<file path="src/rtl/sad_window_sequencer.sv">
// Horizontal SAD window sequencer: keeps a WIN-deep delay line of absolute-
// difference samples and emits one running window sum per pixel once full.
// Ports:
//   clock, reset           - rising-edge clock, synchronous active-high reset
//   in_valid/in_ready      - input handshake; in_data is the AD sample
//   line_start             - marks the accepted sample as pixel 0 of a line
//   out_valid/out_ready    - output handshake (one-deep output register)
//   out_sum/out_col/out_last - window sum, leftmost column, last-of-line flag
//   proto_err              - sticky framing error, cleared only by reset
module sad_window_sequencer #(
   parameter int unsigned WIN    = 8,
   parameter int unsigned DATA_W = 12,
   parameter int unsigned SUM_W  = 16,
   parameter int unsigned LINE_W = 640,
   parameter int unsigned COL_W  = 10
) (
   input  logic              clock,
   input  logic              reset,
   input  logic              in_valid,
   output logic              in_ready,
   input  logic [DATA_W-1:0] in_data,
   input  logic              line_start,
   output logic              out_valid,
   input  logic              out_ready,
   output logic [SUM_W-1:0]  out_sum,
   output logic [COL_W-1:0]  out_col,
   output logic              out_last,
   output logic              proto_err
);

   // Pixel counter must reach LINE_W itself, which may equal 2^COL_W.
   localparam int unsigned PIX_W = COL_W + 1;
   localparam int unsigned PTR_W = (WIN > 1) ? $clog2(WIN) : 1;

   typedef enum logic [1:0] {IDLE, FILL, RUN} state_t;

   state_t             state_q, state_d;
   logic [SUM_W-1:0]   sum_q, sum_d;
   logic [PIX_W-1:0]   pix_q, pix_d;
   logic [PTR_W-1:0]   wptr_q, wptr_d;
   logic               out_valid_q, out_valid_d;
   logic [SUM_W-1:0]   out_sum_q, out_sum_d;
   logic [COL_W-1:0]   out_col_q, out_col_d;
   logic               out_last_q, out_last_d;
   logic               proto_err_q, proto_err_d;
   logic [DATA_W-1:0]  dline_q [WIN];
   logic               dl_we;
   logic               accept;
   logic [DATA_W-1:0]  oldest;

   assign in_ready  = !out_valid_q || out_ready;
   assign accept    = in_valid && in_ready;
   assign oldest    = dline_q[wptr_q];

   assign out_valid = out_valid_q;
   assign out_sum   = out_sum_q;
   assign out_col   = out_col_q;
   assign out_last  = out_last_q;
   assign proto_err = proto_err_q;

   // Next-state, running-sum and output-register load logic.
   always_comb begin
      state_d     = state_q;
      sum_d       = sum_q;
      pix_d       = pix_q;
      wptr_d      = wptr_q;
      out_valid_d = out_valid_q && !out_ready;
      out_sum_d   = out_sum_q;
      out_col_d   = out_col_q;
      out_last_d  = out_last_q;
      proto_err_d = proto_err_q;
      dl_we       = 1'b0;

      if (accept) begin
         if (line_start) begin
            // A line_start mid-line aborts the partial line and restarts.
            if (state_q != IDLE) proto_err_d = 1'b1;
            sum_d   = SUM_W'(in_data);
            pix_d   = PIX_W'(1);
            state_d = FILL;
            dl_we   = 1'b1;
         end else begin
            case (state_q)
               FILL: begin
                  sum_d = sum_q + SUM_W'(in_data);
                  pix_d = pix_q + PIX_W'(1);
                  dl_we = 1'b1;
               end
               RUN: begin
                  sum_d = sum_q + SUM_W'(in_data) - SUM_W'(oldest);
                  pix_d = pix_q + PIX_W'(1);
                  dl_we = 1'b1;
               end
               default: proto_err_d = 1'b1;
            endcase

            if (state_q != IDLE && pix_d >= PIX_W'(WIN)) begin
               out_valid_d = 1'b1;
               out_sum_d   = sum_d;
               out_col_d   = COL_W'(pix_d - PIX_W'(WIN));
               out_last_d  = (pix_d == PIX_W'(LINE_W));
               state_d     = (pix_d == PIX_W'(LINE_W)) ? IDLE : RUN;
            end
         end

         if (dl_we) wptr_d = (wptr_q == PTR_W'(WIN - 1)) ? '0 : wptr_q + PTR_W'(1);
      end
   end

   // Control and output registers.
   always_ff @(posedge clock) begin
      if (reset) begin
         state_q     <= IDLE;
         sum_q       <= '0;
         pix_q       <= '0;
         wptr_q      <= '0;
         out_valid_q <= 1'b0;
         out_sum_q   <= '0;
         out_col_q   <= '0;
         out_last_q  <= 1'b0;
         proto_err_q <= 1'b0;
      end else begin
         state_q     <= state_d;
         sum_q       <= sum_d;
         pix_q       <= pix_d;
         wptr_q      <= wptr_d;
         out_valid_q <= out_valid_d;
         out_sum_q   <= out_sum_d;
         out_col_q   <= out_col_d;
         out_last_q  <= out_last_d;
         proto_err_q <= proto_err_d;
      end
   end

   // Delay line; the oldest sample is read at wptr_q before this write.
   always_ff @(posedge clock) begin
      if (dl_we) dline_q[wptr_q] <= in_data;
   end

endmodule

</file>
<file path="config.mk">
export PLATFORM = asap7
export DESIGN_NAME = sad_window_sequencer
export DESIGN_NICKNAME = d
export VERILOG_FILES = /design/src/rtl/sad_window_sequencer.sv
export SDC_FILE = /design/constraint.sdc
export NUM_CORES = 1
export LEC_CHECK = 0
export ABC_AREA = 1
export BUFFER_PORTS_ARGS = -buffer_cell BUFx4_ASAP7_75t_R
export CORE_MARGIN = 1.5
export CORE_UTILIZATION = 50
export CORNER = WC
export CTS_CLUSTER_DIAMETER = 8
export CTS_CLUSTER_SIZE = 16
export DETAILED_ROUTE_END_ITERATION = 10
export PLACE_DENSITY = 0.78
export SLEW_MARGIN = 40
export SYNTH_ARGS = -nofsm -noshare
export SYNTH_HDL_FRONTEND = slang
export SYNTH_SLANG_ARGS = --single-unit
export TNS_END_PERCENT = 1
</file>
<file path="constraint.sdc">
# times in ps, capacitances in fF
create_clock -name clock -period 970 [get_ports clock]
set_clock_uncertainty 5 [all_clocks]
set_input_delay 97 -clock clock [delete_from_list [all_inputs] [get_ports clock]]
set_output_delay 97 -clock clock [all_outputs]
set_load 0.5 [all_outputs]
</file>
<file path="asap7_excerpts/config.mk">
# From asap7/config.mk (excerpt)
# The design's config.mk overrides what is set with ?=.
export DONT_USE_CELLS          = *x1p*_ASAP7* *xp*_ASAP7*
export DONT_USE_CELLS          += SDF* ICG*
export MIN_ROUTING_LAYER       ?= M2
export MIN_CLK_ROUTING_LAYER   ?= M4
export MAX_ROUTING_LAYER       ?= M7
</file>
<file path="asap7_excerpts/tech.lef">
# From asap7/lef/asap7_tech_1x_201209.lef (excerpt)
LAYER M1
  TYPE ROUTING ;
  DIRECTION VERTICAL ;
  PITCH 0.036 ;
  WIDTH 0.018 ;
END M1
LAYER M2
  TYPE ROUTING ;
  DIRECTION HORIZONTAL ;
  WIDTH 0.018 ;
  PITCH 0.045 0.036 ;
END M2
LAYER M3
  TYPE ROUTING ;
  DIRECTION VERTICAL ;
  PITCH 0.036 ;
  WIDTH 0.018 ;
END M3
LAYER M4
  TYPE ROUTING ;
  DIRECTION HORIZONTAL ;
  PITCH 0.048 ;
  WIDTH 0.024 ;
END M4
LAYER M5
  TYPE ROUTING ;
  DIRECTION VERTICAL ;
  PITCH 0.048 ;
  WIDTH 0.024 ;
END M5
LAYER M6
  TYPE ROUTING ;
  DIRECTION HORIZONTAL ;
  PITCH 0.064 ;
  WIDTH 0.032 ;
END M6
LAYER M7
  TYPE ROUTING ;
  DIRECTION VERTICAL ;
  PITCH 0.064 ;
  WIDTH 0.032 ;
  TYPE ROUTING ;
  DIRECTION VERTICAL ;
END M7
# From asap7/lef/asap7sc7p5t_28_R_1x_220121a.lef (excerpt)
SITE asap7sc7p5t
  CLASS CORE ;
  SIZE 0.054 BY 0.270 ;
END asap7sc7p5t
</file>
<file path="asap7_excerpts/setRC.tcl">
# From asap7/setRC.tcl (excerpt)
# Resistance in kohm and capacitance in fF, per um of wire. Final timing uses extracted values instead.
set_layer_rc -layer M2 -resistance 4.62311E-02 -capacitance 1.84542E-01
set_layer_rc -layer M3 -resistance 3.63251E-02 -capacitance 1.53955E-01
set_layer_rc -layer M4 -resistance 2.03083E-02 -capacitance 1.89434E-01
set_layer_rc -layer M5 -resistance 1.93005E-02 -capacitance 1.71593E-01
set_layer_rc -layer M6 -resistance 1.18619E-02 -capacitance 1.76146E-01
set_layer_rc -layer M7 -resistance 1.25311E-02 -capacitance 1.47030E-01
set_wire_rc -signal -resistance 3.23151E-02 -capacitance 1.73323E-01
set_wire_rc -clock -resistance 5.13971E-02 -capacitance 1.44549E-01
</file>
<file path="asap7_excerpts/cells.lib">
/* Excerpt of the cell library that the flow read, with its values unchanged. It holds, for a
   selection of cell families, the type with the most instances after synthesis of run 1. It also
   covers part of the worst setup path after layout of run 1. Delay tables are given for some arcs
   of that path. Further tables are examples, with their first few index points only. All files have
   the units and conditions of the first. Other cells, attributes and tables are omitted. */
/* asap7/lib/NLDM/asap7sc7p5t_AO_RVT_SS_nldm_211120.lib.gz */
library (asap7sc7p5t_AO_RVT_SS_nldm_211120) {
  delay_model : table_lookup;
  capacitive_load_unit (1,ff);
  leakage_power_unit : "1pW";
  time_unit : "1ps";
  voltage_unit : "1V";
  input_threshold_pct_fall : 50;
  input_threshold_pct_rise : 50;
  nom_temperature : 100;
  nom_voltage : 0.63;
  output_threshold_pct_fall : 50;
  output_threshold_pct_rise : 50;
  slew_lower_threshold_pct_fall : 10;
  slew_lower_threshold_pct_rise : 10;
  slew_upper_threshold_pct_fall : 90;
  slew_upper_threshold_pct_rise : 90;
  operating_conditions (PVT_0P63V_100C) {
    process : 1;
    temperature : 100;
    voltage : 0.63;
  }
  lu_table_template (delay_template_7x7_x1) {
    variable_1 : input_net_transition;
    variable_2 : total_output_net_capacitance;
  }
  cell (AO21x1_ASAP7_75t_R) {
    area : 0.08748;
    leakage_power () {
      value : 1595.57;
    }
    pin (Y) {
      direction : output;
      function : "(A1 * A2) + (B)";
    }
    pin (A1) {
      direction : input;
      capacitance : 0.514506;
      rise_capacitance : 0.514506;
      fall_capacitance : 0.50706;
    }
    pin (A2) {
      direction : input;
      capacitance : 0.528252;
      rise_capacitance : 0.528014;
      fall_capacitance : 0.528252;
    }
    pin (B) {
      direction : input;
      capacitance : 0.529141;
      rise_capacitance : 0.525341;
      fall_capacitance : 0.529141;
    }
  }
  cell (AOI21x1_ASAP7_75t_R) {
    area : 0.11664;
    pin (Y) {
      direction : output;
      function : "(!A1 * !B) + (!A2 * !B)";
      timing () {
        related_pin : "A2";
        timing_sense : negative_unate;
        timing_type : combinational;
        cell_rise (delay_template_7x7_x1) {
          index_1 ("5, 10, 20, 40, 80, 160, 320");
          index_2 ("0.36, 0.72, 1.44, 2.88, 5.76, 11.52, 23.04");
          values ( \
            "12.5109, 14.838, 19.4455, 28.5967, 46.8341, 83.2848, 156.095", \
            "13.9075, 16.2542, 20.8773, 30.0598, 48.3105, 84.7338, 157.555", \
            "16.424, 18.8221, 23.4439, 32.6812, 50.951, 87.3792, 160.26", \
            "19.9613, 22.8421, 28.1972, 37.7186, 55.9967, 92.5412, 165.263", \
            "24.6821, 28.2825, 34.9589, 46.445, 66.3129, 102.806, 175.137", \
            "30.551, 35.4307, 43.721, 58.2718, 82.5245, 122.307, 196.061", \
            "38.846, 44.9548, 55.9164, 74.4732, 104.993, 154.73, 236.706" \
          );
        }
      }
    }
    pin (A1) {
      direction : input;
      capacitance : 1.02945;
      rise_capacitance : 1.02081;
      fall_capacitance : 1.02945;
    }
    pin (A2) {
      direction : input;
      capacitance : 0.885352;
      rise_capacitance : 0.885352;
      fall_capacitance : 0.883103;
    }
    pin (B) {
      direction : input;
      capacitance : 1.06635;
      rise_capacitance : 1.06635;
      fall_capacitance : 1.06424;
    }
  }
}
/* asap7/lib/NLDM/asap7sc7p5t_SEQ_RVT_SS_nldm_220123.lib */
library (asap7sc7p5t_SEQ_RVT_SS_nldm_220123) {
  power_lut_template (passive_power_template_7x1) {
    variable_1 : input_transition_time;
  }
  cell (DFFHQNx1_ASAP7_75t_R) {
    area : 0.2916;
    leakage_power () {
      value : 3148.24;
    }
    pin (QN) {
      direction : output;
      function : "IQN";
    }
    pin (CLK) {
      direction : input;
      capacitance : 0.446638;
      rise_capacitance : 0.446567;
      fall_capacitance : 0.446638;
      internal_power () {
        when : "(!D * !QN)";
        fall_power (passive_power_template_7x1) {
          index_1 ("5, 10");
          values ( \
            "0.451302, 0.449199" \
          );
        }
      }
    }
    pin (D) {
      direction : input;
      capacitance : 0.524726;
      rise_capacitance : 0.524726;
      fall_capacitance : 0.518657;
    }
    ff (IQN,IQNN) {
      clocked_on : "CLK";
      next_state : "!D";
    }
  }
}
/* asap7/lib/NLDM/asap7sc7p5t_SIMPLE_RVT_SS_nldm_211120.lib.gz */
library (asap7sc7p5t_SIMPLE_RVT_SS_nldm_211120) {
  lu_table_template (delay_template_7x7_x1) {
    variable_1 : input_net_transition;
    variable_2 : total_output_net_capacitance;
  }
  cell (AND3x1_ASAP7_75t_R) {
    area : 0.08748;
    pin (Y) {
      direction : output;
      function : "(A * B * C)";
      timing () {
        related_pin : "C";
        timing_sense : positive_unate;
        timing_type : combinational;
        cell_fall (delay_template_7x7_x1) {
          index_1 ("5, 10, 20, 40, 80, 160, 320");
          index_2 ("0.72, 1.44, 2.88, 5.76, 11.52, 23.04, 46.08");
          values ( \
            "22.2503, 26.3126, 33.6725, 47.818, 75.7973, 131.546, 242.895", \
            "23.9155, 27.985, 35.3525, 49.5007, 77.4837, 133.234, 244.59", \
            "27.5578, 31.6213, 39.0076, 53.1707, 81.1565, 136.908, 248.266", \
            "34.0864, 38.1808, 45.5834, 59.8117, 87.7952, 143.568, 254.912", \
            "43.0254, 47.39, 55.0023, 69.3299, 97.2715, 153.021, 264.387", \
            "54.7418, 59.4017, 67.3127, 81.7449, 109.914, 165.753, 277.107", \
            "69.2285, 74.5931, 82.9468, 97.5858, 125.737, 181.645, 293.199" \
          );
        }
      }
    }
    pin (A) {
      direction : input;
      capacitance : 0.548668;
      rise_capacitance : 0.547046;
      fall_capacitance : 0.548668;
    }
    pin (B) {
      direction : input;
      capacitance : 0.511133;
      rise_capacitance : 0.511133;
      fall_capacitance : 0.501984;
    }
    pin (C) {
      direction : input;
      capacitance : 0.510343;
      rise_capacitance : 0.510343;
      fall_capacitance : 0.499426;
    }
  }
  cell (NOR2x1_ASAP7_75t_R) {
    area : 0.08748;
    leakage_power () {
      value : 1352.53;
    }
    pin (Y) {
      direction : output;
      function : "(!A * !B)";
    }
    pin (A) {
      direction : input;
      capacitance : 0.940205;
      rise_capacitance : 0.913092;
      fall_capacitance : 0.940205;
    }
    pin (B) {
      direction : input;
      capacitance : 0.955654;
      rise_capacitance : 0.955654;
      fall_capacitance : 0.953931;
    }
  }
}
</file>
Word-level counts from Yosys, hierarchy flattened:

Memory sizes are Yosys's and may differ from the RTL's. A register that Yosys moved wholly into a read port is not among the register bits.
Cells that the tools add are included.

* memories: 1
* logic and storage cells: 60
* bits in read-only memories: 0
* latch bits: 0
* flip-flop bits (word level): 61
* memory bits (writable): 96

* multipliers: 0
* bitwise logic cells: 1
* eq/ne operators: 6
* divide/modulo/power cells: 0
* add/subtract/negate cells: 5
* reductions and logical operators: 13
* magnitude comparators: 1
* multiplexer cells: 24
* shift operators: 0

Memories
* dline_q: depth 8, bits a word 12, rd ports 1, clocked after memory_dff 1, wr ports 1, RTL line 46 `logic [DATA_W-1:0] dline_q [WIN];`

Operators by type and width (count)
* $mux 11: 4
* $pmux 16 s2: 1
* $add 16x12->16: 1
* $mux 16: 1
* $sub 16x12->16: 1
* $mux 1: 12
* $add 11x1->11 const B: 1
* $eq 11x10->1 const B: 1
* $ge 11x4->1 const B: 1
* $sub 10x4->10 const B: 1
* $mux 3: 3
* $mux 2: 3
* $reduce_and 3->1: 2
* $ne 2x1->1 const B: 2
* $reduce_and 2->1: 2
* $reduce_bool 2->1: 2
* $add 3x1->3 const B: 1
* $eq 3x3->1 const B: 1
* $logic_and 1x1->1: 3
* $eq 2x1->1 const B: 1
* $eq 2x2->1 const B: 1
* $logic_not 1->1: 2
* $reduce_or 2->1: 1
* $logic_or 1x1->1: 1
* $not 1->1: 1

Longest topological paths before layout:

Gate-level depths: netlist of run 1.

* depth in word-level cells: 10
* depth in mapped cells: 23
* depth with buffers taken out: 19

Worst setup path before layout of run 1:

Ideal clock, no wire load.

* kind: reg-to-reg
* from: register (tool-made name)
* to: register out_sum_q[12] (netlist: out_sum[12])
* buffers on the path: 4
* slack: 59.3 ps
* library setup time: 30.0 ps
* data required time: 935.0 ps
* cell stages (with the launch flop): 23
* clock period less this slack: 910.7 ps
* data arrival time: 875.7 ps
* cell sequence: DFFHQNx1 BUFx2 INVx1 BUFx2 BUFx3 BUFx2 AO21x1 AO21x1 AO21x1 OAI21x1 FAx1 FAx1 FAx1 AND3x1 OAI21x1 INVx1 AOI21x1 OAI21x1 AND2x2 OAI21x1 AOI21x1 NOR2x1 AOI21x1

RTL lines
* to (signal assigned): RTL line 128 `out_sum_q <= out_sum_d;`
* to (decl): RTL line 42 `logic [SUM_W-1:0] out_sum_q, out_sum_d;`

The excerpt's cells in the synthesized netlist of run 1:

Instances and area
* AO21x1: count 198, area of all instances 17.321 um^2
* NOR2x1: count 163, area of all instances 14.259 um^2
* DFFHQNx1: count 160, area of all instances 46.656 um^2
* AOI21x1: count 82, area of all instances 9.564 um^2
* AND3x1: count 16, area of all instances 1.400 um^2
* types not in the excerpt (29): count 528, area of all instances 49.485 um^2
* total: count 1147, area of all instances 138.685 um^2

Cell delays on the worst setup path of the routed design of run 1:

Loads are pin plus wire capacitance. Wire resistance can move a delay away from a plain table lookup.

* kind: reg-to-reg
* clock arrival at the launching flip-flop: 126.9 ps

Arcs
* DFFHQNx2: pins CLK -> QN, transitions rise -> fall, input wire delay 0.0 ps, input transition 27.6 ps, output load 1.78 fF, cell delay 97.8 ps, arrival at the output 224.7 ps
* BUFx5: pins A -> Y, transitions fall -> fall, input wire delay 0.1 ps, input transition 40.9 ps, output load 42.17 fF, cell delay 84.1 ps, arrival at the output 308.9 ps
* AO21x1: pins A2 -> Y, transitions fall -> fall, input wire delay 10.1 ps, input transition 109.2 ps, output load 0.59 fF, cell delay 49.3 ps, arrival at the output 368.4 ps
* AO21x1: pins B -> Y, transitions fall -> fall, input wire delay 0.0 ps, input transition 16.6 ps, output load 0.58 fF, cell delay 33.2 ps, arrival at the output 401.6 ps
* AO21x1: pins A2 -> Y, transitions fall -> fall, input wire delay 0.0 ps, input transition 15.9 ps, output load 1.22 fF, cell delay 34.6 ps, arrival at the output 436.3 ps
* OAI21x1: pins B -> Y, transitions fall -> rise, input wire delay 0.1 ps, input transition 22.5 ps, output load 2.52 fF, cell delay 20.4 ps, arrival at the output 456.8 ps
* FAx1: pins B -> CON, transitions rise -> fall, input wire delay 0.4 ps, input transition 66.3 ps, output load 1.70 fF, cell delay 51.4 ps, arrival at the output 508.5 ps
* FAx1: pins CI -> CON, transitions fall -> rise, input wire delay 0.2 ps, input transition 67.9 ps, output load 3.89 fF, cell delay 87.9 ps, arrival at the output 596.6 ps
* FAx1: pins CI -> CON, transitions rise -> fall, input wire delay 0.5 ps, input transition 143.7 ps, output load 1.66 fF, cell delay 66.8 ps, arrival at the output 663.9 ps
* AND3x1: pins C -> Y, transitions fall -> fall, input wire delay 0.1 ps, input transition 76.3 ps, output load 1.07 fF, cell delay 44.3 ps, arrival at the output 708.3 ps
* OAI21x1: pins A1 -> Y, transitions fall -> rise, input wire delay 0.0 ps, input transition 17.7 ps, output load 1.69 fF, cell delay 25.1 ps, arrival at the output 733.4 ps
* INVx1: pins A -> Y, transitions rise -> fall, input wire delay 0.1 ps, input transition 36.0 ps, output load 0.92 fF, cell delay 18.5 ps, arrival at the output 752.0 ps
* AOI21x1: pins A2 -> Y, transitions fall -> rise, input wire delay 0.0 ps, input transition 18.5 ps, output load 2.00 fF, cell delay 26.6 ps, arrival at the output 778.6 ps
* OAI21x1: pins A1 -> Y, transitions rise -> fall, input wire delay 0.1 ps, input transition 41.6 ps, output load 3.81 fF, cell delay 33.6 ps, arrival at the output 812.4 ps
* XOR2x2: pins A -> Y, transitions fall -> rise, input wire delay 0.5 ps, input transition 45.3 ps, output load 0.96 fF, cell delay 57.8 ps, arrival at the output 870.7 ps
* AOI21x1: pins A2 -> Y, transitions rise -> fall, input wire delay 0.1 ps, input transition 17.2 ps, output load 2.06 fF, cell delay 20.0 ps, arrival at the output 890.7 ps
* NOR2x1: pins B -> Y, transitions fall -> rise, input wire delay 0.1 ps, input transition 58.3 ps, output load 0.73 fF, cell delay 22.8 ps, arrival at the output 913.7 ps
* OA21x2: pins A1 -> Y, transitions rise -> rise, input wire delay 0.1 ps, input transition 29.1 ps, output load 0.57 fF, cell delay 34.7 ps, arrival at the output 948.4 ps

* data arrival time: 948.4 ps
* data required time: 1070.2 ps
* slack: 121.8 ps

==> flow_summary.yaml, run 1 <==
routing:
  firstDrtPassIters: 4
  avgRoutedWirePerCell_um: 2.082
  wl_m3_um: 1375
  drc_errors: 0
  num_vias: 9534
  ant_nets: 0
  routed_wl_um: 2717
  wl_m4_um: 232
  drt-m2-wl_um: 1048
  drt_iter0_markers: 164
  vias_per_cell: 7.306
die:
  start_util_pct: 50.63
  ios: 47
  die_h_um: 19.65
  core_um2: 273.9
  dieArea_um2: 386.3
  chipWidth_um: 19.65
  rows: 61
final_layout:
  drive_gt1_share_pct: 22.40
  antennaDiodeCount: 0
  nets: 1191
  syn_to_final_growth_pct: 9.746
  final_cell_mix: "AO21x1, NOR2x1, DFFHQNx1"
  final_common_cell: "AO21x1"
placed_design:
  buffer_ports.inserted: 46
  dp_hpwl_um: 1929
  place_congestion: 0.6080
run:
  drv_cap: 0
clock_tree:
  clock_latency_ps: 130
  ctsResizeCount: 0
  cts_root_buffer: "BUFx4"
  cts_tree: "done"
  cts_sinks: 160
  clock_path_buffers: 2
  cts.htree.levels: 4
  ctsHoldBuffers: 0
  post-cts-setup-buffers: 0
  cts_buffers: 17
  clk_transition_reported_paths_ps: 29
timing:
  final_hold_viol_count: 0
  fin_crit_ps: 848.2
  setup_tns_ps: 0
  fin_crit_sh_pct: 87.45
  rsz0062_at_grt: "false"
  slew_violations: 0
  fmax_ghz: 1.179
  hold_ws_ps: 8.723
  tightest_slew_ps: 183.1
  setup_violations: 0
  max_slew_margin_pct: 42.79
worst_setup_path:
  crit_chain: "BUFx5, AO21x1, AO21x1, AO21x1, OAI21x1, FAx1, FAx1, FAx1, AND3x1, OAI21x1, INVx1, AOI21x1, OAI21x1, XOR2x2, AOI21x1, NOR2x1, OA21x2"
  crit_type: "register to register"
  worstPathArrival_ps: 948
  crit_path_start_kind: "register"
  slowest_stage: "DFFHQNx2"
  cpPeakStageDelay_ps: 98
  crit_fanout: 51
  endpoint_kind: "register"
  worstPathRequired_ps: 1070
power:
  p_int_uw: 323.4
  pwr-share-seq_pct: 41.4
  pwr-share-comb_pct: 28.0
  pwr-share-clk_pct: 30.6
  irDropWorstVdd_mv: 1.862
  p_per_area_mw_per_mm2: 3212
  p_sw_uw: 163.5
  sw_frac_of_total_pct: 33.45
  p_total_uw: 488.8
  cellLeakagePower_nw: 1888
global_routing:
  overflow: 0
  grt_pass1_wl_um: 4336
  grt_pass1_vias: 8735
  grt_usage_pct: 8.625
  grt_max_degree: 52
synthesis:
  ys_seq_area_share_pct: 33.64
  yosysTopAreaCellShare_pct: 33.64
  syn-cell-area_um2: 138.7
  syn_nets: 1168
  ys_types: 34
  synthCells: 1147
  yosysWarnings: 1
  yosys-top-cells-area: "DFFHQNx1, AO21x1, NOR2x1"
  avgSynthCellArea_um2: 0.1209
  synth_largest_area_cell: "DFFHQNx1"
  synth-seq-cells: 160
min_path:
  min_path_type: "primary input to register"
status:
  outcome: "completed"
synthesized netlist by cell type:
cell type	number
AO21x1	198
NOR2x1	163
DFFHQNx1	160
INVx1	115
NAND2x1	86
AOI21x1	82
BUFx2	68
OA21x2	50
OAI21x1	44
AND2x2	36
XOR2x2	33
AO22x1	20
XNOR2x2	17
AND3x1	16
OAI22x1	7
OR3x1	7
AO32x1	4
AOI22x1	4
FAx1	4
NAND3x1	4
OA211x2	4
AOI211x1	3
BUFx3	3
NAND2x2	3
OR2x2	3
MAJx2	2
NOR2x2	2
NOR3x1	2
OR4x1	2
AND3x2	1
AOI221x1	1
BUFx12f	1
BUFx6f	1
INVx2	1
logic make-up after synthesis:
kind of cell / after synthesis / synth area share, %
AOI/OAI and AO/OA: 417 / 31.01
xor gates and xnor gates: 50 / 5.782
adders and majority gates: 6 / 0.7780
buffers and inverters: 189 / 7.727
DFF: 160 / 33.64
and+or+nand+nor: 325 / 21.06
per-stage QoR:
step                      area, um^2  setup slack [ps]  cells  util [%]
after global routing           152.2             85.26   1305     55.56
after global placement         142.8             123.2   1261     52.13
after floorplan                138.7             59.30   1147         -
after detailed placement       143.5             106.7   1267     52.37
after CTS                      151.4             127.9   1299     55.29
final                          152.2             121.8   1305     55.56
sequential cells by signal, indices dropped and copies added (netlist names), named ones only:
signal     flops
out_valid      1
out_last       1
pix_q         11
state_q        2
wptr_q         3
out_sum       16
sum_q         16
dline_q       96
proto_err      1
out_col       10
power groups by stage:
stage	registers [mW]	clock network (mW)	logic [mW]
after global placement	0.207	0	0.134
after global routing	0.203	0.155	0.144
after CTS	0.202	0.150	0.137
after floorplan	0.205	0	0.124
final	0.202	0.150	0.137
after detailed placement	0.207	0	0.136
routing by layer:
| metal | share of wire [%] | vias to the layer above | GRT usage (%) |
|---|---|---|---|
| M1 | - | 3802 | - |
| M2 | 39 | 5203 | 19.59 |
| M3 | 51 | 465 | 18.19 |
| M4 | 8.5 | 64 | 1.984 |
| M5 | 2.2 | 0 | 1.950 |
| M6 | 0 | 0 | 0 |
| M7 | 0 | - | 0 |
worst max-delay path: cells and delay by family (launching register included):
| family | cells | cell delay (ps) |
|---|---|---|
| flops | 1 | 98 |
| simple gates | 2 | 67 |
| fa+ha+maj | 3 | 206 |
| xor+xnor | 1 | 58 |
| compound gates | 9 | 277 |
| buf+inv | 2 | 103 |
path summary, 6_finish.rpt:
path                                from         to  slack (ps)  cells past startpoint
worst max register to register  register  sum_q[10]         122                     17
worst max-delay path            register  sum_q[10]         122                     17
worst min-delay path               reset  sum_q[12]           9                      2
worst min register to register  out_last   out_last          93                      2
final cells by class:
type / count / area, um^2
Clock buffer: 17 / 3.368
Clock inverter: 15 / 4.622
Fill cell: 1348 / 121.7
Inverter: 116 / 5.132
Multi-Input combinational cell: 798 / 81.31
Sequential cell: 160 / 46.67
Tap cell: 122 / 3.558
Timing Repair Buffer: 77 / 7.538
(Power assumes the default switching activity.)
==> run 2: changes to the inputs <==
==> constraint.sdc (replaced) <==
# times in ps, capacitances in fF
create_clock -name clock -period 1030 [get_ports clock]
set_clock_uncertainty 5 [all_clocks]
set_input_delay 103 -clock clock [delete_from_list [all_inputs] [get_ports clock]]
set_output_delay 103 -clock clock [all_outputs]
set_load 0.5 [all_outputs]
==> run 2 against run 1 <==
Net effect: non-clock buffer count down 9; die area did not move; power down 6.0%; final cell count down 0.69%; design area down 0.77%; register-to-register slack better by 61 ps; count of clock-buffer cells in the layout grew 1; sequential cell count is the same; sequential power shrank 6%; global-route usage barely moved; first-iteration DRC count up 19%; wire length decreased by 0.81%; largest cell class unchanged; largest power group unchanged.
==> flow_summary.yaml, run 2 (synthesis results as in run 1) <==
status:
  outcome: "completed"
final_layout:
  final_cells: 1296
  final_cell_mix: "AO21x1, NOR2x1, DFFHQNx1"
  final_common_cell: "AO21x1"
  nets: 1182
  syn_to_final_growth_pct: 8.904
  fillers: 1333
  drive_gt1_share_pct: 21.89
  regMostFlops: "dline_q"
  largest_reg_flops: 96
  post-route-util_pct: 55.14
  antennaDiodeCount: 0
global_routing:
  grt_max_degree: 52
  overflow: 0
  grt_pass1_wl_um: 4310
  grt_usage_pct: 8.588
  grt_pass1_vias: 8537
die:
  die_h_um: 19.65
  core_um2: 273.9
  chipWidth_um: 19.65
  rows: 61
  ios: 47
  start_util_pct: 50.63
  dieArea_um2: 386.3
worst_setup_path:
  crit_type: "register to register"
  crit_fanout: 51
  worstPathArrival_ps: 946
  cpPeakStageDelay_ps: 100
  slowest_stage: "BUFx4"
  crit_chain: "BUFx4, AO21x1, AO21x1, AO21x1, AOI21x1, FAx1, FAx1, INVx1, OAI21x1, OAI21x1, OAI21x1, OAI21x1, AND2x2, AO21x1, XOR2x2, AO21x1, AO21x1, AND2x2"
  worstPathRequired_ps: 1128
  crit_path_start_kind: "register"
  endpoint_kind: "register"
  path_common_cell: "AO21x1"
clock_tree:
  cts.htree.levels: 4
  clock_latency_ps: 128
  cts_root_buffer: "BUFx4"
  post-cts-setup-buffers: 0
  ctsResizeCount: 0
  cts_sinks: 160
  cts_buffers: 17
  ctsHoldBuffers: 0
  clock_path_buffers: 2
  cts_tree: "done"
  clk_transition_reported_paths_ps: 29
routing:
  wl_m3_um: 1352
  firstDrtPassIters: 4
  routed_wl_um: 2695
  topRoutingLayerUsed: "M6"
  vias_per_cell: 7.284
  wl_m4_um: 242
  drt_iter0_markers: 195
  ant_nets: 0
  num_vias: 9440
  drt-m2-wl_um: 1031
  avgRoutedWirePerCell_um: 2.079
  drc_errors: 0
placed_design:
  placed_cells: 1260
  place_ws_ps: 173.8
  dp_hpwl_um: 1890
  buffer_ports.inserted: 46
  place_congestion: 0.5761
timing:
  slew_violations: 0
  setup_ws_ps: 182.3
  max_slew_margin_pct: 41.46
  final_hold_viol_count: 0
  fmax_ghz: 1.180
  rsz0062_at_grt: "false"
  tightest_slew_ps: 187.3
  setup_tns_ps: 0
  setup_violations: 0
  fin_crit_sh_pct: 82.30
  fin_crit_ps: 847.7
power:
  p_per_area_mw_per_mm2: 3044
  cellLeakagePower_nw: 1859
  irDropWorstVdd_mv: 1.457
  p_total_uw: 459.7
run:
  drv_cap: 0
min_path:
  min_path_type: "primary input to register"
-- run 2: metal layers --
metal,vias to the layer above,GRT usage [%]
M6,0,0
M2,5135,20.05
M5,2,1.992
M1,3784,-
M4,49,1.692
M7,-,0
M3,470,17.84
-- run 2: critical path, delay by kind of cell (launching register included) --
kind / cells / cell delay (ps)
simple gates: 2 / 67
flops: 1 / 97
xor+xnor: 1 / 48
compound gates: 11 / 342
fa+ha+maj: 2 / 122
buf+inv: 2 / 138
-- run 2: through the flow --
step           hold slack [ps]  instance area (um^2)
2_1_floorplan            89.94                 138.7
3_3_place_gp             92.32                 142.7
3_5_place_dp             92.65                 142.8
4_1_cts                  12.87                 150.6
5_1_grt                  8.505                 151.0
6_report                 15.02                 151.0
-- run 2: area by class of cell --
| type | instances | area (um^2) | area share (%) |
|---|---|---|---|
| Timing Repair Buffer | 68 | 6.532 | 4.325 |
| Clock inverter | 14 | 4.243 | 2.809 |
| Tap cell | 122 | 3.558 | 2.355 |
| Clock buffer | 18 | 3.572 | 2.365 |
| Multi-Input combinational cell | 798 | 81.31 | 53.84 |
| Inverter | 116 | 5.147 | 3.408 |
| Sequential cell | 160 | 46.67 | 30.90 |
-- run 2: path summary, 6_finish.rpt --
| path | startpoint | end | slack, ps | depth (start not counted) |
|---|---|---|---|---|
| max | register | sum_q[9] | 182 | 18 |
| min | reset | sum_q[12] | 15 | 2 |
| max reg2reg | register | sum_q[9] | 182 | 18 |
| min reg2reg | out_last | out_last | 93 | 2 |
-- run 2: where the power goes --
group / switching [mW] / internal [mW] / leakage (nW)
Combinational: 0.0652 / 0.0623 / 1270
Clock: 0.0726 / 0.0680 / 113
Sequential: 0.0139 / 0.176 / 476
